**config.mk**
```make
export PLATFORM = ihp-sg13g2
export DESIGN_NAME = rotate_pipe
export DESIGN_NICKNAME = d
export VERILOG_FILES = /design/src/rtl/rotate_pkg.sv /design/src/rtl/rotate_stage.sv /design/src/rtl/rotate_pipe.sv
export SDC_FILE = /design/constraint.sdc
export NUM_CORES = 1
export LEC_CHECK = 0
export ABC_AREA = 0
export BUFFER_PORTS_ARGS = -buffer_cell sg13g2_buf_1
export CAP_MARGIN = 10
export CELL_PAD_IN_SITES_DETAIL_PLACEMENT = 0
export CELL_PAD_IN_SITES_GLOBAL_PLACEMENT = 1
export CORE_MARGIN = 30
export CORE_UTILIZATION = 32
export DETAILED_ROUTE_END_ITERATION = 7
export GPL_TIMING_DRIVEN = 0
export PLACE_DENSITY_LB_ADDON = 0.3
export SLEW_MARGIN = 0
export SYNTH_ARGS = -nofsm -noshare
export SYNTH_HDL_FRONTEND = slang
export SYNTH_SLANG_ARGS = --single-unit
```
**constraint.sdc**
```tcl
create_clock -name clk -period 0.98 [get_ports clk]
set_input_delay 0.049 -clock clk [delete_from_list [all_inputs] [get_ports clk]]
set_output_delay 0.049 -clock clk [all_outputs]
set_load 0.005 [all_outputs]
```
**src/rtl/rotate_pkg.sv**
```systemverilog
// Shared definitions for the rotate_pipe slice: pre-op encodings and the
// per-beat control word that travels down the pipeline with its data.
package rotate_pkg;

    localparam logic [1:0] OP_PASS = 2'b00;
    localparam logic [1:0] OP_XOR  = 2'b01;
    localparam logic [1:0] OP_AND  = 2'b10;
    localparam logic [1:0] OP_OR   = 2'b11;

    // Sized for the widest supported data path (64 bits -> 6 amount bits).
    localparam int K_MAX_W = 6;

    typedef struct packed {
        logic               right;
        logic               shift;
        logic [K_MAX_W-1:0] k;
    } beat_ctrl_t;

endpackage

```
**src/rtl/rotate_stage.sv**
```systemverilog
// One barrel level: moves the word by 2^LEVEL positions when k[LEVEL] is set,
// then registers data, control and valid under the global advance.
module rotate_stage
    import rotate_pkg::*;
#(
    parameter int WIDTH = 32,
    parameter int LEVEL = 0
) (
    input  logic             clk,
    input  logic             rst_n,
    input  logic             adv,
    input  logic             vld_i,
    input  logic [WIDTH-1:0] data_i,
    input  beat_ctrl_t       ctrl_i,
    output logic             vld_o,
    output logic [WIDTH-1:0] data_o,
    output beat_ctrl_t       ctrl_o,
    output logic [WIDTH-1:0] mux_o
);

    localparam int AMT = 1 << LEVEL;

    logic [WIDTH-1:0] data_d;
    logic             vld_q;
    logic [WIDTH-1:0] data_q;
    beat_ctrl_t       ctrl_q;

    // Wrapped-in bits are dropped for logical shifts, giving zero fill.
    always_comb begin
        data_d = data_i;
        if (ctrl_i.k[LEVEL]) begin
            if (ctrl_i.right) begin
                data_d = (data_i >> AMT) | (ctrl_i.shift ? '0 : (data_i << (WIDTH - AMT)));
            end else begin
                data_d = (data_i << AMT) | (ctrl_i.shift ? '0 : (data_i >> (WIDTH - AMT)));
            end
        end
    end

    always_ff @(posedge clk or negedge rst_n) begin
        if (!rst_n) begin
            vld_q  <= 1'b0;
            data_q <= '0;
            ctrl_q <= '0;
        end else if (adv) begin
            vld_q  <= vld_i;
            data_q <= data_d;
            ctrl_q <= ctrl_i;
        end
    end

    assign vld_o  = vld_q;
    assign data_o = data_q;
    assign ctrl_o = ctrl_q;
    assign mux_o  = data_d;

endmodule

```
**src/rtl/rotate_pipe.sv**
```systemverilog
// Pipelined pre-op + rotate/logical-shift unit, SHW+1 cycles latency, global stall.
// Optional zero flag on the result when ROTATE_PIPE_FLAGS_EN is defined.
module rotate_pipe
    import rotate_pkg::*;
#(
    parameter int WIDTH = 32,
    parameter int SHW   = $clog2(WIDTH)
) (
    input  logic             clk,
    input  logic             rst_n,
    input  logic             in_valid,
    output logic             in_ready,
    input  logic [WIDTH-1:0] a,
    input  logic [WIDTH-1:0] b,
    input  logic [1:0]       op,
    input  logic [SHW-1:0]   k,
    input  logic             right,
    input  logic             shift,
    output logic             out_valid,
    input  logic             out_ready,
    output logic [WIDTH-1:0] f
`ifdef ROTATE_PIPE_FLAGS_EN
    ,
    output logic             f_zero
`endif
);

    logic             adv;
    logic [WIDTH-1:0] pre_d;
    beat_ctrl_t       ctrl_d;

    logic             vld0_q;
    logic [WIDTH-1:0] data0_q;
    beat_ctrl_t       ctrl0_q;

    logic             vld_s  [0:SHW];
    logic [WIDTH-1:0] data_s [0:SHW];
    beat_ctrl_t       ctrl_s [0:SHW];
    logic [WIDTH-1:0] mux_s  [1:SHW];

    assign out_valid = vld_s[SHW];
    assign in_ready  = !out_valid || out_ready;
    assign adv       = in_ready;

    always_comb begin
        case (op)
            OP_XOR:  pre_d = a ^ b;
            OP_AND:  pre_d = a & b;
            OP_OR:   pre_d = a | b;
            default: pre_d = a;
        endcase
        ctrl_d            = '0;
        ctrl_d.right      = right;
        ctrl_d.shift      = shift;
        ctrl_d.k[SHW-1:0] = k;
    end

    // Stage 0: capture the pre-op result and the beat's controls.
    always_ff @(posedge clk or negedge rst_n) begin
        if (!rst_n) begin
            vld0_q  <= 1'b0;
            data0_q <= '0;
            ctrl0_q <= '0;
        end else if (adv) begin
            vld0_q  <= in_valid;
            data0_q <= pre_d;
            ctrl0_q <= ctrl_d;
        end
    end

    assign vld_s[0]  = vld0_q;
    assign data_s[0] = data0_q;
    assign ctrl_s[0] = ctrl0_q;

    // Largest move first: stage i handles amount bit SHW-i.
    for (genvar i = 1; i <= SHW; i++) begin : g_stage
        rotate_stage #(
            .WIDTH (WIDTH),
            .LEVEL (SHW - i)
        ) u_stage (
            .clk    (clk),
            .rst_n  (rst_n),
            .adv    (adv),
            .vld_i  (vld_s[i-1]),
            .data_i (data_s[i-1]),
            .ctrl_i (ctrl_s[i-1]),
            .vld_o  (vld_s[i]),
            .data_o (data_s[i]),
            .ctrl_o (ctrl_s[i]),
            .mux_o  (mux_s[i])
        );
    end

    assign f = data_s[SHW];

`ifdef ROTATE_PIPE_FLAGS_EN
    logic f_zero_q;
    logic unused_tail;

    // Flag is taken from the same value the last stage registers, so it lines up with f.
    always_ff @(posedge clk or negedge rst_n) begin
        if (!rst_n) begin
            f_zero_q <= 1'b0;
        end else if (adv) begin
            f_zero_q <= (mux_s[SHW] == '0);
        end
    end

    assign f_zero      = f_zero_q;
    assign unused_tail = ^ctrl_s[SHW];
`else
    logic unused_tail;
    assign unused_tail = ^{ctrl_s[SHW], mux_s[SHW]};
`endif

endmodule
```
==> run metrics, run 1 <==
WL/cell=33.2 um; Starting Density=32.2%; status=finished with violations; Switching Share=28.7%; Slew headroom=89.9%; sequential cell area=10900 um2; worst skew pair latency=320 ps; worst path required time=930 ps; design area=29000 um2; switching power=13.0 mW; reg2reg end=g_stage[1].u_stage.data_o[21]; DR iter-0 viols=643; vias=10.8k; total clock sinks=223; GRT Util Overall=6.59%; Power Density=1560 nW/um2; GPL Wtd Cong=0.505; worst r2r src=g_stage[5].u_stage.vld_o; number of well taps=0; multi-input logic area=9880 um2; DR vias/cell=6.58; clock share of power=15.7%; IO Pins=111; DR WL Metal4=2600 um; nets=1726; crit-path max FO=4; most frequent cell after synthesis=o21ai_1; Startpoint Class=register; flop2flop setup slack=-60 ps; final worst setup slack=-72.7 ps; ratio of cells with drive above 1 in the final layout=19.2%; Max Cap Viol=0; fin crit share=107%; largest area contributor in the netlist=dfrbpq_1; clk root buf=buf_8; antenna-violating nets left=0; register area share after synthesis=48.5%; TritonCTS Buffers=33; kind of critical path=register to primary output; Primary FF master, synth=dfrbpq_1; Yosys top cell area share=48.5%; max-fanout violation count=0; core area=70100 um2; CTS tree=done; failing checks=negative setup slack; VDD IR max=24.7 mV; HPWL after DPL=43700 um; Post-Synthesis Cells=1328; # setup viols final=137; hold path depth=4; leakage=2820 nW; Least-Margin Pin Slew=254 ps; Comb power frac=37.5%; non-filler cells, final=1648; synth-to-layout area growth=28.9%; CTS clk-pin slew, worst paths=30 ps; first-pass GRT wire length=81800 um; Core Rows=70; htree depth=2; Int Power=32.4 mW; Synth area leaders=dfrbpq_1 48%, mux2_1 12%, o21ai_1 11%; DR pass1 iterations=4; Crit. End Element=primary output; yosys warns=1; Avg Inst Size Synth=17.0 um2; Net Count, Synth=1405; vias in the first global route=11.1k; clock period minus worst slack=1050 ps; Metal3 WL=23600 um; Slew Limit Fails=0; FMAX=950 MHz; synth cell count leaders=265 x o21ai_1, 223 x dfrbpq_1, 150 x mux2_1, 137 x nand2_1, 98 x or2_1; input/output buffers=109; # diodes=0; worst reg2reg path depth=9; DRC Markers=0; TNS Setup=-5830 ps; fillers=4225; final number of hold-violating endpoints=0; dpl cells=1574; drt total wl=54800 um; largest net degree at the start of global routing=9; Die Wd=325 um; Critical Path End=in_ready; clock skew=11.6 ps; synthesized flop and latch total=223; initial antenna violation count=0; RSZ-0062 raised after global routing=true; placed cell areas=24300 um2; clk buf depth=3; Hold Crit Class=input pin to register; CP arrival=1000 ps; DRT Metal2 WL=28600 um; Post-Syn Area=22500 um2; total grt overflow=0; Die ar.=106000 um2; Yosys cell types=26; sequential power share=46.7%; Setup crit start=g_stage[5].u_stage.vld_o; Chip Height=325 um
-- worst min-delay path by stage --
stage / slack (ps) / start / end
6_report: 30 / a[14] / data0_q[14]
5_1_grt: 4 / a[14] / data0_q[14]
4_1_cts: 0.5 / a[16] / data0_q[16]
3_5_place_dp: 230 / k[4] / ctrl0_q[4]
3_3_place_gp: 230 / k[4] / ctrl0_q[4]
2_1_floorplan: 140 / k[4] / ctrl0_q[4]
-- kinds of logic (layout without fill, tap and decap cells) --
logic type / count (synthesis) / count (layout) / share of synthesized area [%]
AOI/OAI and AO/OA: 423 / 423 / 18.8
and+or+nand+nor: 318 / 318 / 11.7
DFF: 223 / 223 / 48.5
buffers and inverters: 214 / 534 / 8.94
muxes: 150 / 150 / 12.1
-- power groups by stage --
stage	sequential (mW)	combinational [mW]	clock (mW)
floorplan	19.7	10.1	0
global placement	21.3	12.7	0
detailed placement	21.1	13.6	0
CTS	21.1	16.1	7.23
global route	21.6	18.6	7.55
finish	21.2	17.1	7.15
-- registers in the layout (all words and copies together), names as in the netlist --
signal / count
data0_q: 32
g_stage.u_stage.ctrl_o: 18
vld0_q: 1
g_stage.u_stage.data_o: 160
g_stage.u_stage.vld_o: 5
ctrl0_q: 7
-- layer usage --
| layer | track usage (%) | up-vias | share of wire [%] |
|---|---|---|---|
| Metal5 | 0 | - | 0 |
| Metal4 | 0.548 | 0 | 4.7 |
| Metal3 | 10.2 | 310 | 43 |
| Metal2 | 16.3 | 5053 | 52 |
| Metal1 | - | 5486 | - |
-- area by class of cell --
cell class	instances	share of cell area, %
Buffer	137	7.83
Clock buffer	33	4.78
Multi-Input combinational cell	891	34.0
Inverter	73	1.48
Timing Repair Buffer	290	14.3
Clock inverter	1	0.0187
Sequential cell	223	37.6
-- placed cells by master (no fill, tap or decap), drive strengths merged --
master	n
nor2	5
mux2	150
nor2b	6
a21oi	63
dlygate4sd3	18
nand3	32
a22oi	32
a21o	2
and3	1
nand2	138
nand3b	1
a221oi	61
o21ai	265
buf	442
or2	98
nand2b	4
and2	33
dfrbpq	223
inv	74
-- worst max-delay path, stage by stage, from the launching register on --
cell	delay [ps]
dfrbpq_2	190
nor2b_2	130
buf_2	100
inv_4	50
buf_16	80
buf_16	70
buf_8	70
-- per-stage QoR --
step | power (mW) | hold WS, ps | util, % | worst slack [ps]
after global routing | 47.8 | 4.25 | 41.4 | -131
after global placement | 34.0 | 225 | 33.3 | -4710
after detailed placement | 34.8 | 230 | 34.7 | -1040
after floorplan | 29.8 | 145 | - | 141
final | 45.4 | 25.4 | 41.4 | -72.7
after CTS | 44.4 | 0.487 | 40.1 | -114
-- what timing repair did --
action                                 in CTS  in global routing
gates resized for setup                   276                106
pin swaps                                  26                 15
endpoints found under the hold margin      18                  0
setup endpoints to repair                 260                228
setup buffers                              15                 13
hold buffers                               18                  0
No activity file was read; power rests on OpenSTA's default activity.
==> run 2: changes to the inputs <==
--- a/config.mk
+++ b/config.mk
@@ -19,3 +19,4 @@
 export SYNTH_ARGS = -nofsm -noshare
 export SYNTH_HDL_FRONTEND = slang
 export SYNTH_SLANG_ARGS = --single-unit
+export TNS_END_PERCENT = 20
==> run 2 against run 1 <==
Against the previous run:
- the flow still finishes with violations (negative setup slack)
- first-iteration DRC count shrank 11%
- clock-buffer cell count is the same
- sequential power is essentially flat
- critical endpoint is now g_stage[2].u_stage.data_o[17]
- largest cell class unchanged
- combinational power shrank 5%
- die area is the same
- largest power group unchanged
==> run metrics, run 2 (same netlist as run 1, synthesis figures left out) <==
failing checks=negative setup slack; Worst path top cell family by delay=buffers and inverters; crit-path max FO=8; worst path required time=1160 ps; Starting Density=32.2%; Slew headroom=89.6%; drt total wl=54200 um; CTS clk-pin slew, worst paths=30 ps; Buf/Inv on CP=4; CP arrival=1260 ps; FMAX=922 MHz; DR pass1 iterations=4; core area=70100 um2; htree depth=2; # diodes=0; Slew Limit Fails=0; vias in the first global route=11.1k; worst skew pair latency=320 ps; Least-Margin Pin Slew=261 ps; Switching Share=28.7%; slowest stage cell, crit path=dfrbpq_1; clock skew=15.3 ps; Crit path top cell by count=buf_8; Core Rows=70; most frequent cells in the layout=265 x o21ai_1, 225 x buf_1, 222 x dfrbpq_1, 150 x mux2_1, 98 x or2_1; input/output buffers=109; status=finished with violations; total clock sinks=223; Die Wd=325 um; sequential power share=47.3%; HPWL after DPL=43700 um; clk buf depth=3; nets=1720; Max Cap Viol=0; total grt overflow=0; max reg flops=160; final worst setup slack=-105 ps; fin crit share=111%; GRT Util Overall=6.55%; first-pass GRT wire length=81300 um; Power Density=1570 nW/um2; Hold Crit Class=input pin to register; DR iter-0 viols=572; IO Pins=111; TNS Setup=-10710 ps; antenna-violating nets left=0; largest net degree at the start of global routing=9; max-fanout violation count=0; vias=10.8k; leakage=2830 nW; post-layout util=40.5%; clk root buf=buf_8; Int Power=31.8 mW; crit-path max cell delay=190 ps; VDD IR max=17.7 mV; WL/cell=33.0 um; clock share of power=16.0%; ratio of cells with drive above 1 in the final layout=17.1%; commonest non-fill, non-tap cell in the layout=o21ai_1; TritonCTS Buffers=33; DR vias/cell=6.58; GPL Wtd Cong=0.505; synth-to-layout area growth=25.9%; worst-path cell chain=buf_8, buf_16, buf_8, buf_8, mux2_1, o21ai_1, o21ai_1; DRC Markers=0; initial antenna violation count=0; number of well taps=0; Startpoint Class=register; RSZ-0062 raised after global routing=true; # setup viols final=165; final number of hold-violating endpoints=0; Crit. End Element=register; clock period minus worst slack=1090 ps; CTS tree=done; Chip Height=325 um; Die ar.=106000 um2; kind of critical path=register to register; switching power=12.8 mW; Comb power frac=36.6%
[run 2: final cells by class]
type	instances	area, um2
buffer	141	2110
clock buffer	33	1390
clock inverter	1	5.44
fill	4306	41700
inverter	73	428
multi-input combinational	891	9810
sequential	223	10900
timing repair buffer	280	3710
[run 2: worst paths after layout]
| kind | start | to | slack, ps | cells past startpoint |
|---|---|---|---|---|
| worst max-delay path | g_stage[1].u_stage.ctrl_o[7] | g_stage[2].u_stage.data_o[17] | -110 | 7 |
| worst min-delay path | a[14] | data0_q[14] | 20 | 4 |
| worst max register to register | g_stage[1].u_stage.ctrl_o[7] | g_stage[2].u_stage.data_o[17] | -110 | 7 |
| worst min register to register | g_stage[5].u_stage.data_o[21] | g_stage[5].u_stage.data_o[21] | 280 | 2 |
| max in group asynchronous | rst_n | g_stage[4].u_stage.data_o[26] | 60 | 6 |
| min in group asynchronous | rst_n | g_stage[1].u_stage.data_o[20] | 280 | 3 |
[run 2: metrics by stage]
step	hold WS (ps)	cell area (um2)	setup WS (ps)	instances	total power, mW
after global routing	4.25	28400	-173	1642	47.0
after global placement	225	23300	-4710	1437	34.0
final	22.7	28400	-105	1642	44.6
after detailed placement	230	24300	-1040	1574	34.8
after CTS	0.487	27700	-120	1632	43.9
after floorplan	145	22500	141	1328	29.8
[run 2: per-layer routing]
layer   global-route usage, %  wire length, um  vias up
Metal5                      0               53        -
Metal4                  0.425             2970        7
Metal3                   10.2            23400      333
Metal2                   16.2            27800     4986
Metal1                      -                -     5471
[run 2: tightest hold or removal path: stages]
cell      delay [ps]
buf_1             60
a21oi_1           50
a221oi_1          40
mux2_1           100
[run 2: power groups by stage]
stage,Sequential (mW),Combinational [mW],Clock [mW]
floorplan,19.7,10.1,0
global placement,21.3,12.7,0
detailed placement,21.1,13.6,0
CTS,21.1,15.6,7.23
global route,21.5,17.9,7.56
finish,21.1,16.3,7.15
[run 2: timing repair]
| action | CTS | global route |
|---|---|---|
| hold buffers | 18 | 0 |
| setup buffers | 6 | 10 |
| setup endpoints to repair | 260 | 220 |
| hold endpoints to repair | 18 | 0 |
| gates resized for setup | 244 | 69 |
| pin swaps | 4 | 15 |
==> run 3: changes to the inputs <==
--- a/config.mk
+++ b/config.mk
@@ -5,13 +5,13 @@
 export SDC_FILE = /design/constraint.sdc
 export NUM_CORES = 1
 export LEC_CHECK = 0
-export ABC_AREA = 0
+export ABC_AREA = 1
 export BUFFER_PORTS_ARGS = -buffer_cell sg13g2_buf_1
 export CAP_MARGIN = 10
 export CELL_PAD_IN_SITES_DETAIL_PLACEMENT = 0
 export CELL_PAD_IN_SITES_GLOBAL_PLACEMENT = 1
 export CORE_MARGIN = 30
-export CORE_UTILIZATION = 32
+export CORE_UTILIZATION = 47
 export DETAILED_ROUTE_END_ITERATION = 7
 export GPL_TIMING_DRIVEN = 0
 export PLACE_DENSITY_LB_ADDON = 0.3
==> run 3 against run 2 <==
Against the previous run:
- the run still ends with negative setup slack unresolved
- total power increased by 3.9%
- wire length increased by 17%
- register-to-register slack improved by 50 ps
- sequential power about the same
- core utilization increased by 20 points
- maximum frequency increased by 4.7%
- via count increased by 23%
- clock power about the same
- cell area increased by 11%
- clock-buffer cell count unchanged
- critical endpoint is now g_stage[3].u_stage.vld_o
- largest cell class is now multi-input gates
==> run metrics, run 3 <==
status=finished with violations; failing checks=negative setup slack; Post-Syn Area=24700 um2; fillers=2721; register area share after synthesis=44.2%; Startpoint Class=register; Yosys top cell area share=44.2%; most frequent cells in the layout=463 x nand2_1, 287 x a21oi_1, 284 x nor2_1, 222 x dfrbpq_1, 217 x buf_1; DRC Markers=0; Primary FF master, synth=dfrbpq_1; GPL Wtd Cong=0.531; crit-path max cell delay=190 ps; synth-to-layout area growth=28.0%; CTS clk-pin slew, worst paths=30 ps; total grt overflow=0; flop2flop setup slack=-60 ps; max-fanout violation count=0; synth cell count leaders=495 x nand2_1, 361 x a21oi_1, 337 x nor2_1, 223 x dfrbpq_1, 83 x nand2b_1; multi-input logic area=11800 um2; WL/cell=28.8 um; clk buf depth=3; Crit path top cell by count=buf_16; HPWL after DPL=49200 um; Least-Margin Pin Slew=243 ps; Synth area leaders=dfrbpq_1 44%, nand2_1 15%, a21oi_1 13%; GRT Util Overall=9.65%; Hold Path Sink=data0_q[13]; CTS tree=done; DR iter-0 viols=750; Starting Density=47.5%; Power Density=1470 nW/um2; crit-path max FO=8; drt total wl=63300 um; largest area contributor in the netlist=dfrbpq_1; commonest non-fill, non-tap cell in the layout=nand2_1; final worst setup slack=-56.7 ps; vias in the first global route=13.6k; worst-path cell chain=inv_2, nor2_2, buf_8, buf_16, buf_16, buf_16, buf_16, buf_16, buf_16, o21ai_1; Setup WS pre-CTS=-940 ps; worst r2r src=g_stage[5].u_stage.vld_o; Slew headroom=90.3%; hold path depth=5; sequential cell area=10900 um2; final number of hold-violating endpoints=0; ratio of cells with drive above 1 in the final layout=20.1%; Max Cap Viol=0; DR vias/cell=6.05; Slew Limit Fails=0; vias=13.3k; kind of critical path=register to register; first-pass GRT wire length=96000 um; worst hold start=b[13]; fin crit share=106%; DR pass1 iterations=5; Hold Crit Class=input pin to register; leakage=1540 nW; FMAX=965 MHz; VDD IR max=38.4 mV; max reg flops=160; CP arrival=1210 ps; IO Pins=111; Avg Inst Size Synth=13.5 um2; Post-Synthesis Cells=1826; initial antenna violation count=0; clk root buf=buf_8; # setup viols final=33; TritonCTS Buffers=33; slowest stage cell, crit path=dfrbpq_2; reg2reg end=g_stage[3].u_stage.vld_o; worst skew pair latency=310 ps; # diodes=0; Die ar.=83600 um2; largest net degree at the start of global routing=9; nets=2277; yosys warns=1; synthesized flop and latch total=223; antenna-violating nets left=0; Yosys cell types=18; worst path required time=1150 ps; Chip Height=289 um; clock skew=6.00 ps; most frequent cell after synthesis=nand2_1; Core Rows=60; Power Total=46.4 mW; clock period minus worst slack=1040 ps; htree depth=2; Crit. End Element=register; number of well taps=0; core area=51900 um2; Die Wd=289 um; Net Count, Synth=1903; input/output buffers=109; total clock sinks=223; RSZ-0062 raised after global routing=true; worst reg2reg path depth=10
==> run 3: changes by cell type in the layout (fill, tap and decap cells not counted), sizes merged, moves of 61 or more <==
| cell | change |
|---|---|
| a21oi | +298 |
| a221oi | -61 |
| mux2 | -137 |
| nand2 | +377 |
| nand2b | +79 |
| nor2 | +334 |
| o21ai | -257 |
| or2 | -98 |
==> run 3: per-layer routing <==
layer	GRT usage [%]	share of wire (%)	routed length, um
Metal3	16.2	46	29400
Metal4	0.147	4.2	2640
Metal5	0.0852	0.34	217
Metal2	22.8	49	31100
==> run 3: worst max path at each step <==
stage	startpoint	to	slack, ps	depth (start not counted)
global placement	rst_n	g_stage[5].u_stage.data_o[11]	-4660	1
finish	g_stage[5].u_stage.vld_o	g_stage[3].u_stage.vld_o	-60	10
detailed placement	g_stage[5].u_stage.vld_o	g_stage[1].u_stage.ctrl_o[3]	-940	10
CTS	g_stage[5].u_stage.vld_o	g_stage[3].u_stage.vld_o	-80	10
floorplan	g_stage[5].u_stage.vld_o	ctrl0_q[6]	180	6
global route	g_stage[5].u_stage.vld_o	g_stage[3].u_stage.vld_o	-120	10
==> run 3: where the power goes <==
group          switching, mW  total [mW]  internal [mW]
logic                   9.16        18.0           8.84
registers               3.07        21.2           18.2
clock network           2.62        7.13           4.50
==> run 3: cells by family after synthesis <==
kind of cell	Yosys count	share of synthesized area (%)
AOI/OAI and AO/OA	369	13.6
buffers and inverters	236	11.0
DFF	223	44.2
muxes	13	0.955
and+or+nand+nor	985	30.2
==> run 3: critical path: cells and delay by family, from the launching register on <==
family | cells | cell delay, ps
AOI/OAI and AO/OA | 1 | 80
buffers and inverters | 8 | 590
DFF | 1 | 190
and+or+nand+nor | 1 | 30
==> run 3: metrics by stage <==
step / std cells / hold slack [ps] / utilization [%] / instance area (um2) / TNS (ps)
finish: 2199 / 17.5 / 60.8 / 31600 / -558
global route: 2199 / 1.86 / 60.8 / 31600 / -9160
CTS: 2194 / 1.03 / 58.9 / 30600 / -1390
detailed placement: 2094 / 227 / 51.3 / 26600 / -131080
global placement: 1935 / 227 / 49.1 / 25500 / -1013290
floorplan: 1826 / 146 / - / 24700 / 0
==> run 3: final cells by class <==
class	instances	area share [%]
sequential	223	34.6
timing repair buffer	339	14.5
clock buffer	33	4.39
clock inverter	1	0.0172
multi-input combinational	1367	37.2
inverter	82	1.50
buffer	154	7.77
==> run 3: what timing repair did <==
action | CTS | global route
gates cloned | 0 | 0
setup endpoints to repair | 239 | 238
gates resized for setup | 263 | 154
pin swaps | 36 | 55
hold buffers | 56 | 1
setup buffers | 10 | 4
endpoints found under the hold margin | 37 | 1
